`config.mk`:
```
export PLATFORM = ihp-sg13g2
export DESIGN_NAME = store_write_queue
export DESIGN_NICKNAME = d
export VERILOG_FILES = /design/src/rtl/store_write_queue_pkg.sv /design/src/rtl/store_byte_serializer.sv /design/src/rtl/store_write_queue.sv
export SDC_FILE = /design/constraint.sdc
export NUM_CORES = 1
export LEC_CHECK = 0
export BUFFER_PORTS_ARGS = -buffer_cell sg13g2_buf_2
export CAP_MARGIN = 0
export CORE_ASPECT_RATIO = 1.5
export CORE_MARGIN = 20
export CORE_UTILIZATION = 40
export DETAILED_ROUTE_END_ITERATION = 10
export GPL_ROUTABILITY_DRIVEN = 1
export PLACE_DENSITY_LB_ADDON = 0.25
export SYNTH_ARGS = -nofsm -noshare
export SYNTH_HDL_FRONTEND = slang
export SYNTH_SLANG_ARGS = --single-unit
```
`constraint.sdc`:
```
create_clock -name clk -period 2.9 [get_ports clk]
set_clock_uncertainty 0.1 [all_clocks]
set_input_delay 0.145 -clock clk [delete_from_list [all_inputs] [get_ports clk]]
set_output_delay 0.145 -clock clk [all_outputs]
set_load 0.01 [all_outputs]
```
`src/rtl/store_write_queue_pkg.sv`:
```
// Shared widths and store-length constants for the store write queue.
// Imported by the queue top level and its byte serializer.
package store_write_queue_pkg;

  localparam int BYTE_W         = 8;
  localparam int MEM_W          = BYTE_W;
  localparam int ADDR_W_DEF     = 32;
  localparam int DATA_BYTES_DEF = 4;
  localparam int BUS_W_DEF      = BYTE_W * DATA_BYTES_DEF;

  localparam int LEN_B = 1;
  localparam int LEN_H = 2;
  localparam int LEN_W = 4;

endpackage

```
`src/rtl/store_byte_serializer.sv`:
```
// Walks the head store one byte per accepted RAM cycle.
// Ports: clk/rst, rdy, head entry (valid/addr/data/len), ram handshake in,
// ram_write/ram_addr/ram_data out, retire pulse when the last byte lands.
module store_byte_serializer #(
  parameter int ADDR_W     = 32,
  parameter int DATA_BYTES = 4,
  parameter int LEN_W      = 3
) (
  input  logic                     clk,
  input  logic                     rst,
  input  logic                     rdy,
  input  logic                     head_valid,
  input  logic [ADDR_W-1:0]        head_addr,
  input  logic [8*DATA_BYTES-1:0]  head_data,
  input  logic [LEN_W-1:0]         head_len,
  input  logic                     ram_busy,
  input  logic                     io_buffer_full,
  input  logic                     ram_success,
  output logic                     ram_write,
  output logic [ADDR_W-1:0]        ram_addr,
  output logic [store_write_queue_pkg::MEM_W-1:0] ram_data,
  output logic                     retire
);
  import store_write_queue_pkg::*;

  logic [LEN_W-1:0] cur;
  logic             fire;
  logic             last;

  assign ram_write = rdy && head_valid
                  && !ram_busy && !io_buffer_full;
  assign fire      = ram_write && ram_success;

  // >= instead of == keeps a malformed length from
  // ever wedging the cursor past the end.
  assign last   = ({1'b0, cur} + (LEN_W+1)'(1))
               >= {1'b0, head_len};
  assign retire = fire && last;

  assign ram_addr = head_addr + ADDR_W'(cur);

  always_comb begin
    ram_data = '0;
    for (int i = 0; i < DATA_BYTES; i++) begin
      if (cur == LEN_W'(i))
        ram_data = head_data[i*BYTE_W +: BYTE_W];
    end
  end

  always_ff @(posedge clk) begin
    if (rst) begin
      cur <= '0;
    end else if (fire) begin
      cur <= last ? '0 : cur + LEN_W'(1);
    end
  end

endmodule

```
`src/rtl/store_write_queue.sv`:
```
// DEPTH-entry store FIFO drained byte-serially to a byte-wide RAM port,
// with a combinational load/store overlap check. Ports: clk/rst, rdy,
// push_*, full/empty/count, chk_addr/chk_len/chk_hit, ram_* handshake.
module store_write_queue #(
  parameter int DEPTH      = 4,
  parameter int ADDR_W     = 32,
  parameter int DATA_BYTES = 4,
  parameter int LEN_W      = 3
) (
  input  logic                          clk,
  input  logic                          rst,
  input  logic                          rdy,
  input  logic                          push,
  input  logic [LEN_W-1:0]              push_len,
  input  logic [ADDR_W-1:0]             push_addr,
  input  logic [8*DATA_BYTES-1:0]       push_data,
  output logic                          full,
  output logic                          empty,
  output logic [$clog2(DEPTH+1)-1:0]    count,
  input  logic [ADDR_W-1:0]             chk_addr,
  input  logic [LEN_W-1:0]              chk_len,
  output logic                          chk_hit,
  input  logic                          io_buffer_full,
  input  logic                          ram_busy,
  input  logic                          ram_success,
  output logic                          ram_write,
  output logic [ADDR_W-1:0]             ram_addr,
  output logic [7:0]                    ram_data
);
  import store_write_queue_pkg::*;

  localparam int PTR_W = $clog2(DEPTH);
  localparam int CNT_W = $clog2(DEPTH+1);
  localparam int DW    = BYTE_W * DATA_BYTES;

  logic [ADDR_W-1:0] addr_q [DEPTH];
  logic [DW-1:0]     data_q [DEPTH];
  logic [LEN_W-1:0]  len_q  [DEPTH];
  logic [DEPTH-1:0]  vld_q;

  logic [PTR_W-1:0]  head;
  logic [PTR_W-1:0]  tail;
  logic [CNT_W-1:0]  cnt_q;

  logic              len_ok;
  logic              push_ok;
  logic              retire;
  logic [DEPTH-1:0]  hit_vec;
  logic [ADDR_W:0]   c_end;

  assign count = cnt_q;
  assign empty = (cnt_q == '0);
  assign full  = (cnt_q == CNT_W'(DEPTH));

  assign len_ok  = (push_len != '0)
                && (push_len <= LEN_W'(DATA_BYTES));
  // full comes from the registered count, so a
  // same-cycle retire never makes room for a push.
  assign push_ok = rdy && push && !full && len_ok;

  store_byte_serializer #(
    .ADDR_W     (ADDR_W),
    .DATA_BYTES (DATA_BYTES),
    .LEN_W      (LEN_W)
  ) u_ser (
    .clk            (clk),
    .rst            (rst),
    .rdy            (rdy),
    .head_valid     (!empty),
    .head_addr      (addr_q[head]),
    .head_data      (data_q[head]),
    .head_len       (len_q[head]),
    .ram_busy       (ram_busy),
    .io_buffer_full (io_buffer_full),
    .ram_success    (ram_success),
    .ram_write      (ram_write),
    .ram_addr       (ram_addr),
    .ram_data       (ram_data),
    .retire         (retire)
  );

  always_ff @(posedge clk) begin
    if (rst) begin
      head  <= '0;
      tail  <= '0;
      cnt_q <= '0;
      vld_q <= '0;
    end else begin
      if (push_ok) begin
        addr_q[tail] <= push_addr;
        data_q[tail] <= push_data;
        len_q[tail]  <= push_len;
        vld_q[tail]  <= 1'b1;
        tail         <= tail + PTR_W'(1);
      end
      // tail != head whenever both fire, since push
      // needs !full and retire needs !empty.
      if (retire) begin
        vld_q[head] <= 1'b0;
        head        <= head + PTR_W'(1);
      end
      unique case ({push_ok, retire})
        2'b10:   cnt_q <= cnt_q + CNT_W'(1);
        2'b01:   cnt_q <= cnt_q - CNT_W'(1);
        default: cnt_q <= cnt_q;
      endcase
    end
  end

  // Ends are formed one bit wider so ranges near
  // the top of memory do not wrap to zero.
  assign c_end = {1'b0, chk_addr} + (ADDR_W+1)'(chk_len);

  for (genvar i = 0; i < DEPTH; i++) begin : g_chk
    logic [ADDR_W:0] e_end;
    assign e_end = {1'b0, addr_q[i]}
                 + (ADDR_W+1)'(len_q[i]);
    assign hit_vec[i] = vld_q[i]
                     && ({1'b0, addr_q[i]} < c_end)
                     && ({1'b0, chk_addr} < e_end);
  end

  assign chk_hit = (chk_len != '0) && (|hit_vec);

endmodule

```
**After elaboration in Yosys (flattened, before gate mapping)**

Memory sizes are Yosys's and may differ from the RTL's. A register that Yosys moved wholly into a read port is not among the register bits.
Index checks and enable logic that the tools add are counted.

- Word-level logic and storage cells: 95
- Latch bits: 0
- Input bits: 109
- Bits in registers: 14
- RAM bits: 268
- Memories kept: 3
- Memory bits (read-only): 0

Memories:

| memory | depth | width | rd ports | clocked after Yosys merged registers in | wr ports | RTL line | source |
|---|---|---|---|---|---|---|---|
| addr_q | 4 | 32 | 5 | 1 | 1 | store_write_queue.sv:36 | `logic [ADDR_W-1:0] addr_q [DEPTH];` |
| data_q | 4 | 32 | 1 | 1 | 1 | store_write_queue.sv:37 | `logic [DW-1:0] data_q [DEPTH];` |
| len_q | 4 | 3 | 5 | 1 | 1 | store_write_queue.sv:38 | `logic [LEN_W-1:0] len_q [DEPTH];` |

- Bitwise operators: 3
- Shift-type cells: 0
- Order comparisons: 14
- Multipliers: 0
- $add $sub $neg: 12
- Divide/modulo/power cells: 0
- Reduce and logical (&&, ||, !) cells: 30
- Eq/ne operators: 6
- Mux-type cells: 22

Operators by type and width:

| cell | count |
|---|---|
| $lt 32x33->1 | 8 |
| $add 32x3->33 | 5 |
| $add 32x3->32 | 1 |
| $mux 8 | 4 |
| $logic_and 1x1->1 | 20 |
| $mux 2 | 6 |
| $mux 4 | 3 |
| $add 3x1->3 const B | 2 |
| $eq 3x2->1 const B | 2 |
| $logic_not 3->1 | 2 |
| $lt 2x3->1 const B | 2 |
| $pmux 3 s2 | 1 |
| $reduce_bool 3->1 | 2 |
| $mux 1 | 5 |
| $add 2x1->2 const B | 2 |
| $add 3x1->4 const B | 1 |
| $and 4x4->4 | 1 |
| $demux 1 s2 | 2 |
| $ge 2x1->1 const B | 2 |
| $ge 4x3->1 | 1 |
| $logic_not 1->1 | 4 |
| $not 4->4 | 1 |
| $or 4x4->4 | 1 |
| $reduce_or 4->1 | 1 |
| 8 further kinds | 8 |

**Depth between registers and ports, before layout**

Gate-level depths: netlist (run 1).

- Depth in word-level cells: 9
- Mapped depth: 22
- Mapped depth without buffers: 15

**Cells and area by module**

Synthesis (run 1) repeated with hierarchy kept, for this count alone.

- Cell total of the unflattened synthesis: 2792
- Area, all modules: 42757.3 um^2

By module, submodules not included:

| module | area each (um^2) | cells an instance | instances |
|---|---|---|---|
| store_write_queue | 40757.9 | 2639 | 1 |
| store_byte_serializer | 1999.4 | 153 | 1 |

**Worst setup path before layout (run 1)**

No wires, ideal clock.

- Path kind: input to output
- Start point: in chk_addr[9]
- End point: out chk_hit
- Required time: 2.655 ns
- Data arrival time: 2.449 ns
- Stages on the path: 22
- Path slack: 0.206 ns
- Path buffers: 7
- Cells stage by stage: buf_4 and2_1 buf_4 nand4_1 buf_2 or4_1 buf_4 nor3_1 buf_2 and4_1 buf_4 mux2_1 a221oi_1 buf_4 o21ai_1 o21ai_1 a221oi_1 or2_1 a221oi_1 o21ai_1 a21oi_1 or4_1

- Word-level cells in the longest chain between the ends: 6

Ends and longest elaborated chain:

| item | RTL line | source |
|---|---|---|
| from (decl) | store_write_queue.sv:20 | `input logic [ADDR_W-1:0] chk_addr,` |
| $add 32x3->33 | store_write_queue.sv:112 | `assign c_end = {1'b0, chk_addr} + (ADDR_W+1)'(chk_len);` |
| $lt 32x33->1 | store_write_queue.sv:119 | `&& ({1'b0, addr_q[i]} < c_end)` |
| $logic_and 1x1->1 | store_write_queue.sv:119 |  |
| $logic_and 1x1->1 | store_write_queue.sv:120 | `&& ({1'b0, chk_addr} < e_end);` |
| $reduce_or 4->1 (*) | store_write_queue.sv:123 | `assign chk_hit = (chk_len != '0) && (\|hit_vec);` |
| $logic_and 1x1->1 (*) | store_write_queue.sv:123 |  |
| to (decl) | store_write_queue.sv:22 | `output logic chk_hit,` |

Every way passes the cells marked *; elsewhere a longest branch is shown, timed or not.

**Final worst setup path (run 1)**

- Start point: in chk_len[0]
- End point: out chk_hit

- Word-level cells in the longest chain between the ends: 6

Ends and longest elaborated chain:

| item | RTL line | source |
|---|---|---|
| from (decl) | store_write_queue.sv:21 | `input logic [LEN_W-1:0] chk_len,` |
| $add 32x3->33 | store_write_queue.sv:112 |  |
| $lt 32x33->1 | store_write_queue.sv:119 |  |
| $logic_and 1x1->1 | store_write_queue.sv:119 |  |
| $logic_and 1x1->1 | store_write_queue.sv:120 |  |
| $reduce_or 4->1 | store_write_queue.sv:123 |  |
| $logic_and 1x1->1 (*) | store_write_queue.sv:123 |  |

Marked as above.

==> flow_summary.toml, run 1 <==
[setup_path]
cp_top_family = "compound AO/OA/AOI/OAI gates"
cp.required_ns = 2.65
worstReg2RegStart = "count[0]"
critPathArrivalTime_ns = 3.01
path_class = "primary input to output port"
cp-startpoint = "chk_len[0]"
startpoint_type = "primary input"
critPathCaptureType = "output port"
crit_path_cell_trace = "buf_2, a21o_1, a221oi_1, buf_8, buf_1, nor3_1, xnor2_1, buf_1, buf_2, a221oi_1, o21ai_1, a221oi_1, buf_2, o21ai_1, and4_1, a221oi_1, nor3_1, nor4_1, or4_1, buf_2"
crit_fanout = 8
max_stage_delay_ns = 0.29
cp_slowest_cell = "o21ai_1"
worst-path-buf-inv = 7

[grt]
antenna_found_initial = 0
use_metal4_pct = 1.12
grt_pass1_wl_um = 170000
grt_overflow_total = 0
gr-usage-metal3_pct = 14.9
top_usage_layer = "Metal2"
grt_max_degree = 9
grt_pass1_vias = 23000
track_usage_pct = 10.9
use_metal2_pct = 29.1

[final_layout]
drive_gt1_share_pct = 9.47
antenna_cells = 0
syn_to_final_growth_pct = 20.1
nets = 3740

[routing]
first_pass_iters = 5
ant_nets = 0
wl_per_cell_um = 31.8
vias = 23900
avgViaCountPerCell = 6.57
wirelength_um = 115000
drt_iter0_drc = 1771
drc_errors = 0

[timing]
maxSlewViolCount = 0
slew_headroom_pct = 83.0
drv_fanout = 0
max_freq_mhz = 307
hold_viol = 0
fin_crit_sh_pct = 112
setup_viol = 12
worst_pin_slew_ns = 0.426
period_needed_ns = 3.26
timing.setup.tns_ns = -2.07
setup_slack_ns = -0.358
rsz0062_at_grt = "yes"

[status]
violations = "negative setup slack"
status = "finished, violations left"

[yosys]
synth_area_um2 = 42700
ys_ff_latch = 284
yosys_warnings = 1
ys_types = 39
synth_area_leader_cell = "dfrbpq_1"
synth_top_area_share_pct = 32.6
synthTopCellsByArea = "dfrbpq_1, mux2_1, mux4_1"
syn_inst = 2846
synth.most_common_cell = "dfrbpq_1"
synth_sequential_area_ratio_pct = 32.6
synth_ff_type = "dfrbpq_1"
ys_top_cells_by_count = "dfrbpq_1, buf_1, mux2_1"
synth_area_per_cell_um2 = 15.0

[power_and_ir_drop]
power_density_nw_per_um2 = 256
power_mw = 13.1
p_int_mw = 9.92
pwr-share-clk_pct = 28.2
pwr-share-seq_pct = 48.4
p_sw_mw = 3.21
irDropWorstVdd_v = 0.0117
swShare_pct = 24.4
leakage_nw = 3680
combPwrFrac_pct = 23.4

[place]
port_buffers = 155
gp_congestion = 0.551
dp_hpwl_um = 95200

[floorplan]
fp.dieW_um = 307
core-area_um2 = 106000
num_rows = 105
n_tap_cell = 0
die_h_um = 440
die-area_um2 = 135000
initial_core_util_pct = 40.4
io_pins = 156

[clocking]
cts_buffer_depth = 3
cts_root_buf = "buf_16"
clk_pin_slew_ns = 0.02
cts_tree = "done"
cts_sinks = 284
clk_latency_ns = 0.28
htreeDepth = 3
numCtsBuffers = 45

[worst_hold_path]
hp-class = "primary input to flip-flop"
min_from = "ram_success"

[run]
maxCapViolCount = 0
-- cell families (layout without fill, tap and decap cells) --
logic type | Yosys count | in the layout | synth area share, %
mux | 352 | 352 | 18.5
xor+xnor | 168 | 168 | 5.72
other cells | 1 | 284 | 0.0170
buf+inv | 507 | 1012 | 9.29
flops | 284 | 284 | 32.6
compound gates | 624 | 624 | 14.9
simple gates | 910 | 910 | 19.0
-- metal layers --
layer | part of all wire (%) | wire (µm)
Metal5 | 0.013 | 15
Metal3 | 38 | 44300
Metal4 | 9.5 | 10900
Metal2 | 52 | 60100
-- power by group through the flow --
stage / Clock, mW / Sequential, mW / Combinational, mW
6_report: 3.71 / 6.35 / 3.07
5_1_grt: 3.89 / 6.40 / 3.35
4_1_cts: 3.74 / 6.35 / 3.04
3_5_place_dp: 0 / 6.39 / 2.95
3_3_place_gp: 0 / 6.37 / 2.89
2_1_floorplan: 0 / 6.16 / 2.19
-- timing repair --
item / 4_1_cts / 5_1_grt
hold buffers: 65 / 3
setup buffers: 46 / 7
setup endpoints to repair: 21 / 19
resized for setup: 29 / 14
hold endpoints to repair: 258 / 8
pin swaps: 27 / 21
-- flip-flops by register name, indices dropped and copies added (netlist names), named ones only --
signal and count:
data_q 128, tail 2, addr_q 128, vld_q 4, u_ser.cur 3, head 2
count 3, len_q 12
-- metrics by stage --
stage | instance area (µm²) | util, % | cells | hold slack (ns) | setup WS [ns]
finish | 51200 | 48.5 | 3634 | 0.100 | -0.358
global route | 51200 | 48.5 | 3634 | 0.0675 | -0.649
CTS | 51100 | 48.3 | 3629 | 0.00360 | -0.384
detailed placement | 47500 | 44.9 | 3489 | 0.182 | -0.336
global placement | 47500 | 44.9 | 3489 | 0.185 | -0.348
floorplan | 44700 | - | 3129 | 0.163 | 0.206
-- placed cells by master, fill, tap and decap left out, types with 20 or more instances in the layout --
| cell type | synthesis | layout |
|---|---|---|
| dfrbpq_1 | 284 | 277 |
| and3_1 | 21 | 21 |
| nand2_1 | 196 | 192 |
| mux4_1 | 75 | 75 |
| xnor2_1 | 128 | 128 |
| nand3_1 | 99 | 99 |
| buf_16 | 0 | 49 |
| a21oi_1 | 164 | 162 |
| and2_1 | 48 | 46 |
| nor2b_1 | 38 | 38 |
| nor3_1 | 63 | 63 |
| nor2_1 | 227 | 223 |
| a221oi_1 | 68 | 68 |
| and4_1 | 22 | 20 |
| a21o_1 | 46 | 46 |
| mux2_1 | 277 | 277 |
| nor4_1 | 26 | 26 |
| buf_2 | 69 | 212 |
| nand4_1 | 43 | 43 |
| o21ai_1 | 255 | 255 |
| tiehi | 1 | 284 |
| a22oi_1 | 91 | 91 |
| buf_1 | 282 | 526 |
| nand2b_1 | 31 | 31 |
| buf_4 | 32 | 27 |
| dlygate4sd3_1 | 0 | 68 |
| or2_1 | 43 | 43 |
| inv_1 | 114 | 114 |
| xor2_1 | 40 | 40 |
-- path summary, 6_finish.rpt --
path | endpoint | slack (ns) | cells past startpoint
max | chk_hit | -0.36 | 20
max reg2reg | data_q[2][21] | 0.58 | 9
min | u_ser.cur[0] | 0.10 | 5
min reg2reg | vld_q[2] | 0.19 | 2
-- cell type report --
| cell class | instances | area (µm²) |
|---|---|---|
| flip-flops and latches | 284 | 13900 |
| inverters | 116 | 639 |
| tie cells | 284 | 2060 |
| clock buffers | 49 | 2220 |
| clock inverters | 1 | 10.9 |
| fillers | 6277 | 54500 |
| multi-input cells | 2054 | 24800 |
| repair buffers | 846 | 7550 |
-- tightest hold or removal path, stage by stage --
cell and delay (ns):
buf_2 0.06, nand2_1 0.09, nor3_1 0.07, a21oi_1 0.05, nor2_1 0.03
(Power assumes the default switching activity.)
==> run 2: changes to the inputs <==
--- a/config.mk
+++ b/config.mk
@@ -9,7 +9,8 @@
 export CAP_MARGIN = 0
 export CORE_ASPECT_RATIO = 1.5
 export CORE_MARGIN = 20
-export CORE_UTILIZATION = 40
+export CORE_UTILIZATION = 55
+export CTS_CLUSTER_DIAMETER = 100
 export DETAILED_ROUTE_END_ITERATION = 10
 export GPL_ROUTABILITY_DRIVEN = 1
 export PLACE_DENSITY_LB_ADDON = 0.25
==> run 2 against run 1 <==
Net effect: clock power hardly changed; combinational power hardly changed; core utilization is 18 points higher; maximum frequency is 1.3% higher; critical path depth is 3 lower; the run still ends with negative setup slack unresolved; hold slack worse by 0.038 ns; total power is 0.11% lower; register-to-register slack worse by 0.06 ns; non-clock buffer count is 10 lower; largest cell class unchanged; sequential cell count stayed put.
==> flow_summary.toml, run 2 (synthesized netlist as in run 1, its figures left out) <==
[floorplan]
fp.dieW_um = 267
die_h_um = 381
core-area_um2 = 76400
n_tap_cell = 0
initial_core_util_pct = 55.9
die-area_um2 = 102000
num_rows = 89
io_pins = 156

[clocking]
clk_latency_ns = 0.28
cts_tree = "done"
numCtsBuffers = 45
cts_buffer_depth = 3
clk_pin_slew_ns = 0.03
cts_sinks = 284
htreeDepth = 3
cts_root_buf = "buf_16"

[timing]
drv_fanout = 0
max_freq_mhz = 311
setup_slack_ns = -0.315
slew_headroom_pct = 82.2
period_needed_ns = 3.22
hold_viol = 0
fin_crit_sh_pct = 111
setup_viol = 6
timing.setup.tns_ns = -0.593
rsz0062_at_grt = "yes"
maxSlewViolCount = 0
worst_pin_slew_ns = 0.446

[place]
dp_hpwl_um = 91100
gp_congestion = 0.566
port_buffers = 155

[routing]
avgViaCountPerCell = 6.71
first_pass_iters = 5
drt_iter0_drc = 2270
vias = 24300
wirelength_um = 113000
wl_per_cell_um = 31.1
ant_nets = 0
metal3_length_um = 41600
dr_wl_metal4_um = 14100
wl_metal2_um = 56900
drc_errors = 0

[final_layout]
drive_gt1_share_pct = 9.69
final_core_util_pct = 66.9
seqCellArea_um2 = 13900
layout_common_cells = "buf_1, tiehi, mux2_1, dfrbpq_1, o21ai_1"
syn_to_final_growth_pct = 19.8
reg_top3 = "addr_q x128, data_q x128, len_q x12"
fillers = 3730
final_common_cell = "buf_1"
multi_input_area_um2 = 24800
nets = 3730

[worst_hold_path]
hold_end = "len_q[3][2]"
whs_path_depth = 2
hp-class = "primary input to flip-flop"
min_from = "push_len[2]"

[setup_path]
worst-path-buf-inv = 3
cp_slowest_cell = "dfrbpq_1"
path_class = "flip-flop to output port"
crit_path_cell_trace = "a22oi_1, or3_1, a21o_1, nor4_2, and4_1, nand4_1, buf_2, buf_1, nor3_2, or2_1, a21oi_1, a221oi_1, nand3_1, a21o_1, a22oi_1, or4_1, buf_2"
worst-r2r-cell-count = 12
startpoint_type = "flip-flop"
crit_fanout = 5
max_stage_delay_ns = 0.25
critPathCaptureType = "output port"
r2r_end = "count[2]"
cp-startpoint = "len_q[2][1]"
cp.required_ns = 2.65
critPathArrivalTime_ns = 2.97
regToRegSetupSlack_ns = 0.52
cp_top_family = "simple AND/OR/NAND/NOR gates"

[grt]
grt_pass1_wl_um = 167000
antenna_found_initial = 1
track_usage_pct = 14.2
grt_pass1_vias = 22900
grt_overflow_total = 0
grt_max_degree = 9

[power_and_ir_drop]
combPwrFrac_pct = 23.3
pwr-share-seq_pct = 48.5
power_mw = 13.1
irDropWorstVdd_v = 0.00589
pwr-share-clk_pct = 28.2
swShare_pct = 24.4
leakage_nw = 1900
p_int_mw = 9.92
power_density_nw_per_um2 = 257
p_sw_mw = 3.20

[run]
maxCapViolCount = 0

[status]
violations = "negative setup slack"
status = "finished, violations left"
[run 2: cell types whose count changed in the layout (fill, tap and decap cells not counted), sizes merged]
cell	change
antennanp	+1
dlygate4sd3	-1
buf	-9
[run 2: area by class of cell]
cell class              instances  share of cell area (%)
flip-flops and latches        284                    27.2
diodes                          1                  0.0107
clock buffers                  49                    4.35
inverters                     116                    1.25
tie cells                     284                    4.03
multi-input cells            2054                    48.6
repair buffers                836                    14.5
clock inverters                 1                  0.0213
[run 2: how the worst max path moves through the flow]
stage,end,slack [ns],depth (start not counted)
after floorplan,chk_hit,0.21,22
after global placement,chk_hit,-0.16,15
after detailed placement,chk_hit,-0.18,15
after CTS,chk_hit,-0.33,17
after global routing,chk_hit,-0.55,16
final,chk_hit,-0.32,17
[run 2: stage by stage]
stage          cell area, µm²  setup slack, ns  instances  hold slack (ns)
3_3_place_gp            47400           -0.161       3468            0.179
4_1_cts                 50900           -0.328       3603          0.00528
6_report                51100           -0.315       3625           0.0625
2_1_floorplan           44700            0.206       3129            0.163
3_5_place_dp            47400           -0.177       3468            0.180
5_1_grt                 51100           -0.547       3625           0.0100
[run 2: worst reg2reg max path: stages (launching register included)]
cell,delay [ns]
dfrbpq_2,0.24
buf_1,0.27
mux4_1,0.36
o21ai_1,0.13
a21o_1,0.14
o21ai_1,0.06
o21ai_1,0.14
a21oi_1,0.09
nor2_1,0.26
nand2_1,0.14
o21ai_1,0.14
xnor2_1,0.13
nor2_1,0.06
[run 2: metal layers]
layer,share of wire [%],track usage [%],vias up
Metal1,-,-,11600
Metal2,50,38.0,11200
Metal3,37,18.3,1545
Metal4,13,3.09,24
Metal5,0.091,0,-
[run 2: what timing repair did]
action,CTS,global route
hold endpoints to repair,255,3
pin swaps,30,16
gates cloned,0,0
setup buffers,24,21
resized for setup,23,21
setup endpoints to repair,19,20
hold buffers,65,2
[run 2: power groups by stage]
stage / Clock, mW / Sequential [mW] / Combinational (mW)
detailed placement: 0 / 6.39 / 2.88
floorplan: 0 / 6.16 / 2.19
finish: 3.70 / 6.37 / 3.06
global route: 3.83 / 6.41 / 3.31
global placement: 0 / 6.37 / 2.82
CTS: 3.70 / 6.36 / 2.98
==> run 3: changes to the inputs <==
==> constraint.sdc (replaced) <==
create_clock -name clk -period 2.7 [get_ports clk]
set_clock_uncertainty 0.1 [all_clocks]
set_input_delay 0.135 -clock clk [delete_from_list [all_inputs] [get_ports clk]]
set_output_delay 0.135 -clock clk [all_outputs]
set_load 0.01 [all_outputs]
==> run 3 against run 2 <==
Net effect: the flow still finishes with violations (negative setup slack); wire length is 0.99% higher; die area unchanged; register-to-register slack lost 0.03 ns; first-iteration DRC count shrank 2.4%.
==> flow_summary.toml, run 3 (synthesized netlist as in run 1, its figures left out) <==
[timing]
fin_crit_sh_pct = 118
setup_viol = 19
period_needed_ns = 3.18
rsz0062_at_grt = "yes"
hold_viol = 0
maxSlewViolCount = 0
max_freq_mhz = 314
slew_headroom_pct = 82.4
drv_fanout = 0
setup_slack_ns = -0.483
worst_pin_slew_ns = 0.442

[run]
maxCapViolCount = 0

[place]
placedInstanceArea_um2 = 48400
port_buffers = 155
dp_hpwl_um = 92400
gp_congestion = 0.582

[clocking]
cts_root_buf = "buf_16"
cts_buffer_depth = 3
clk_pin_slew_ns = 0.03
cts_sinks = 284
htreeDepth = 3
clk_latency_ns = 0.27
cts_tree = "done"
numCtsBuffers = 45

[final_layout]
fillers = 3685
final_cell_area_um2 = 52200
reg_top3 = "addr_q x128, data_q x128, len_q x12"
nets = 3864
syn_to_final_growth_pct = 22.3
multi_input_area_um2 = 24800
final_common_cell = "buf_1"
layout_common_cells = "buf_1, tiehi, mux2_1, dfrbpq_1, o21ai_1"
seqCellArea_um2 = 13900
drive_gt1_share_pct = 9.71

[status]
violations = "negative setup slack"
status = "finished, violations left"

[floorplan]
die-area_um2 = 102000
core-area_um2 = 76400
initial_core_util_pct = 55.9
fp.dieW_um = 267
die_h_um = 381
num_rows = 89
io_pins = 156
n_tap_cell = 0

[setup_path]
critPathArrivalTime_ns = 2.95
cp_slowest_cell = "or4_1"
crit_fanout = 5
cp.required_ns = 2.47
cpMostUsedCell = "buf_1"
crit_path_cell_trace = "buf_1, or2_1, a221oi_1, nor4_2, buf_1, nand3_1, buf_4, buf_1, xnor2_1, or2_1, o21ai_1, nor3_1, a21oi_1, buf_2, o21ai_1, a221oi_1, or4_1, buf_2"
startpoint_type = "flip-flop"
path_class = "flip-flop to output port"
max_stage_delay_ns = 0.26
critPathCaptureType = "output port"

[routing]
metal3_length_um = 41000
ant_nets = 0
drc_errors = 0
wl_metal2_um = 57400
drt_iter0_drc = 2216
dr_wl_metal4_um = 15300
avgViaCountPerCell = 6.59
wl_per_cell_um = 30.3
wirelength_um = 114000
vias = 24800
first_pass_iters = 5

[power_and_ir_drop]
power_density_nw_per_um2 = 272
power_mw = 14.2
irDropWorstVdd_v = 0.00543
combPwrFrac_pct = 24.0
pwr-share-seq_pct = 48.1
p_int_mw = 10.7
swShare_pct = 24.3
p_sw_mw = 3.44
leakage_nw = 1840
pwr-share-clk_pct = 27.9

[worst_hold_path]
hp-class = "primary input to flip-flop"

[grt]
antenna_found_initial = 1
track_usage_pct = 14.3
grt_max_degree = 9
grt_pass1_wl_um = 169000
grt_overflow_total = 0
grt_pass1_vias = 23300
-- run 3: power by group through the flow --
stage	Clock (mW)	Sequential, mW	Combinational (mW)
2_1_floorplan	0	6.61	2.35
3_3_place_gp	0	6.82	3.13
3_5_place_dp	0	6.84	3.21
4_1_cts	3.98	6.81	3.34
5_1_grt	4.13	6.86	3.69
6_report	3.96	6.82	3.41
-- run 3: layout make-up --
type | instances | share of cell area, %
flip-flops and latches | 284 | 26.7
multi-input cells | 2054 | 47.6
repair buffers | 970 | 16.2
inverters | 116 | 1.22
clock buffers | 49 | 4.26
clock inverters | 2 | 0.0278
diodes | 1 | 0.0104
tie cells | 284 | 3.95
-- run 3: critical path, delay by kind of cell, from the launching register on --
kind / cells / cell delay [ns]
compound gates: 5 / 0.58
xor+xnor: 1 / 0.17
buf+inv: 6 / 0.70
flops: 1 / 0.20
simple gates: 6 / 1.02
-- run 3: worst paths after layout --
| check | from | to | slack [ns] | cells past startpoint |
|---|---|---|---|---|
| max reg2reg | flip-flop | count[1] | 0.49 | 11 |
| min | push_len[2] | len_q[0][2] | 0.05 | 2 |
| max | addr_q[1][1] | chk_hit | -0.48 | 18 |
| min reg2reg | vld_q[2] | vld_q[2] | 0.19 | 2 |
-- run 3: through the flow --
step	TNS [ns]	utilization, %	setup WS (ns)	hold WS [ns]	std cells
finish	-5.76	68.3	-0.483	0.0500	3760
global route	-11.56	68.3	-0.821	0.00355	3760
CTS	-6.70	68.2	-0.558	0.0152	3756
detailed placement	-4.30	63.4	-0.419	0.184	3609
global placement	-3.62	63.4	-0.369	0.180	3609
floorplan	0	-	0.0222	0.163	3129
-- run 3: repair_timing --
| action | 4_1_cts | 5_1_grt |
|---|---|---|
| cloned | 0 | 0 |
| hold endpoints to repair | 260 | 0 |
| hold buffers | 66 | 0 |
| setup endpoints to repair | 26 | 23 |
| setup buffers | 33 | 11 |
| resized for setup | 39 | 11 |
| pin swaps | 30 | 22 |
-- run 3: per-layer routing --
metal / up-vias / share of wire (%) / track usage (%)
Metal2: 11400 / 50 / 38.7
Metal4: 20 / 13 / 3.54
Metal5: - / 0.072 / 0
Metal3: 1531 / 36 / 18.0
Metal1: 11800 / - / -
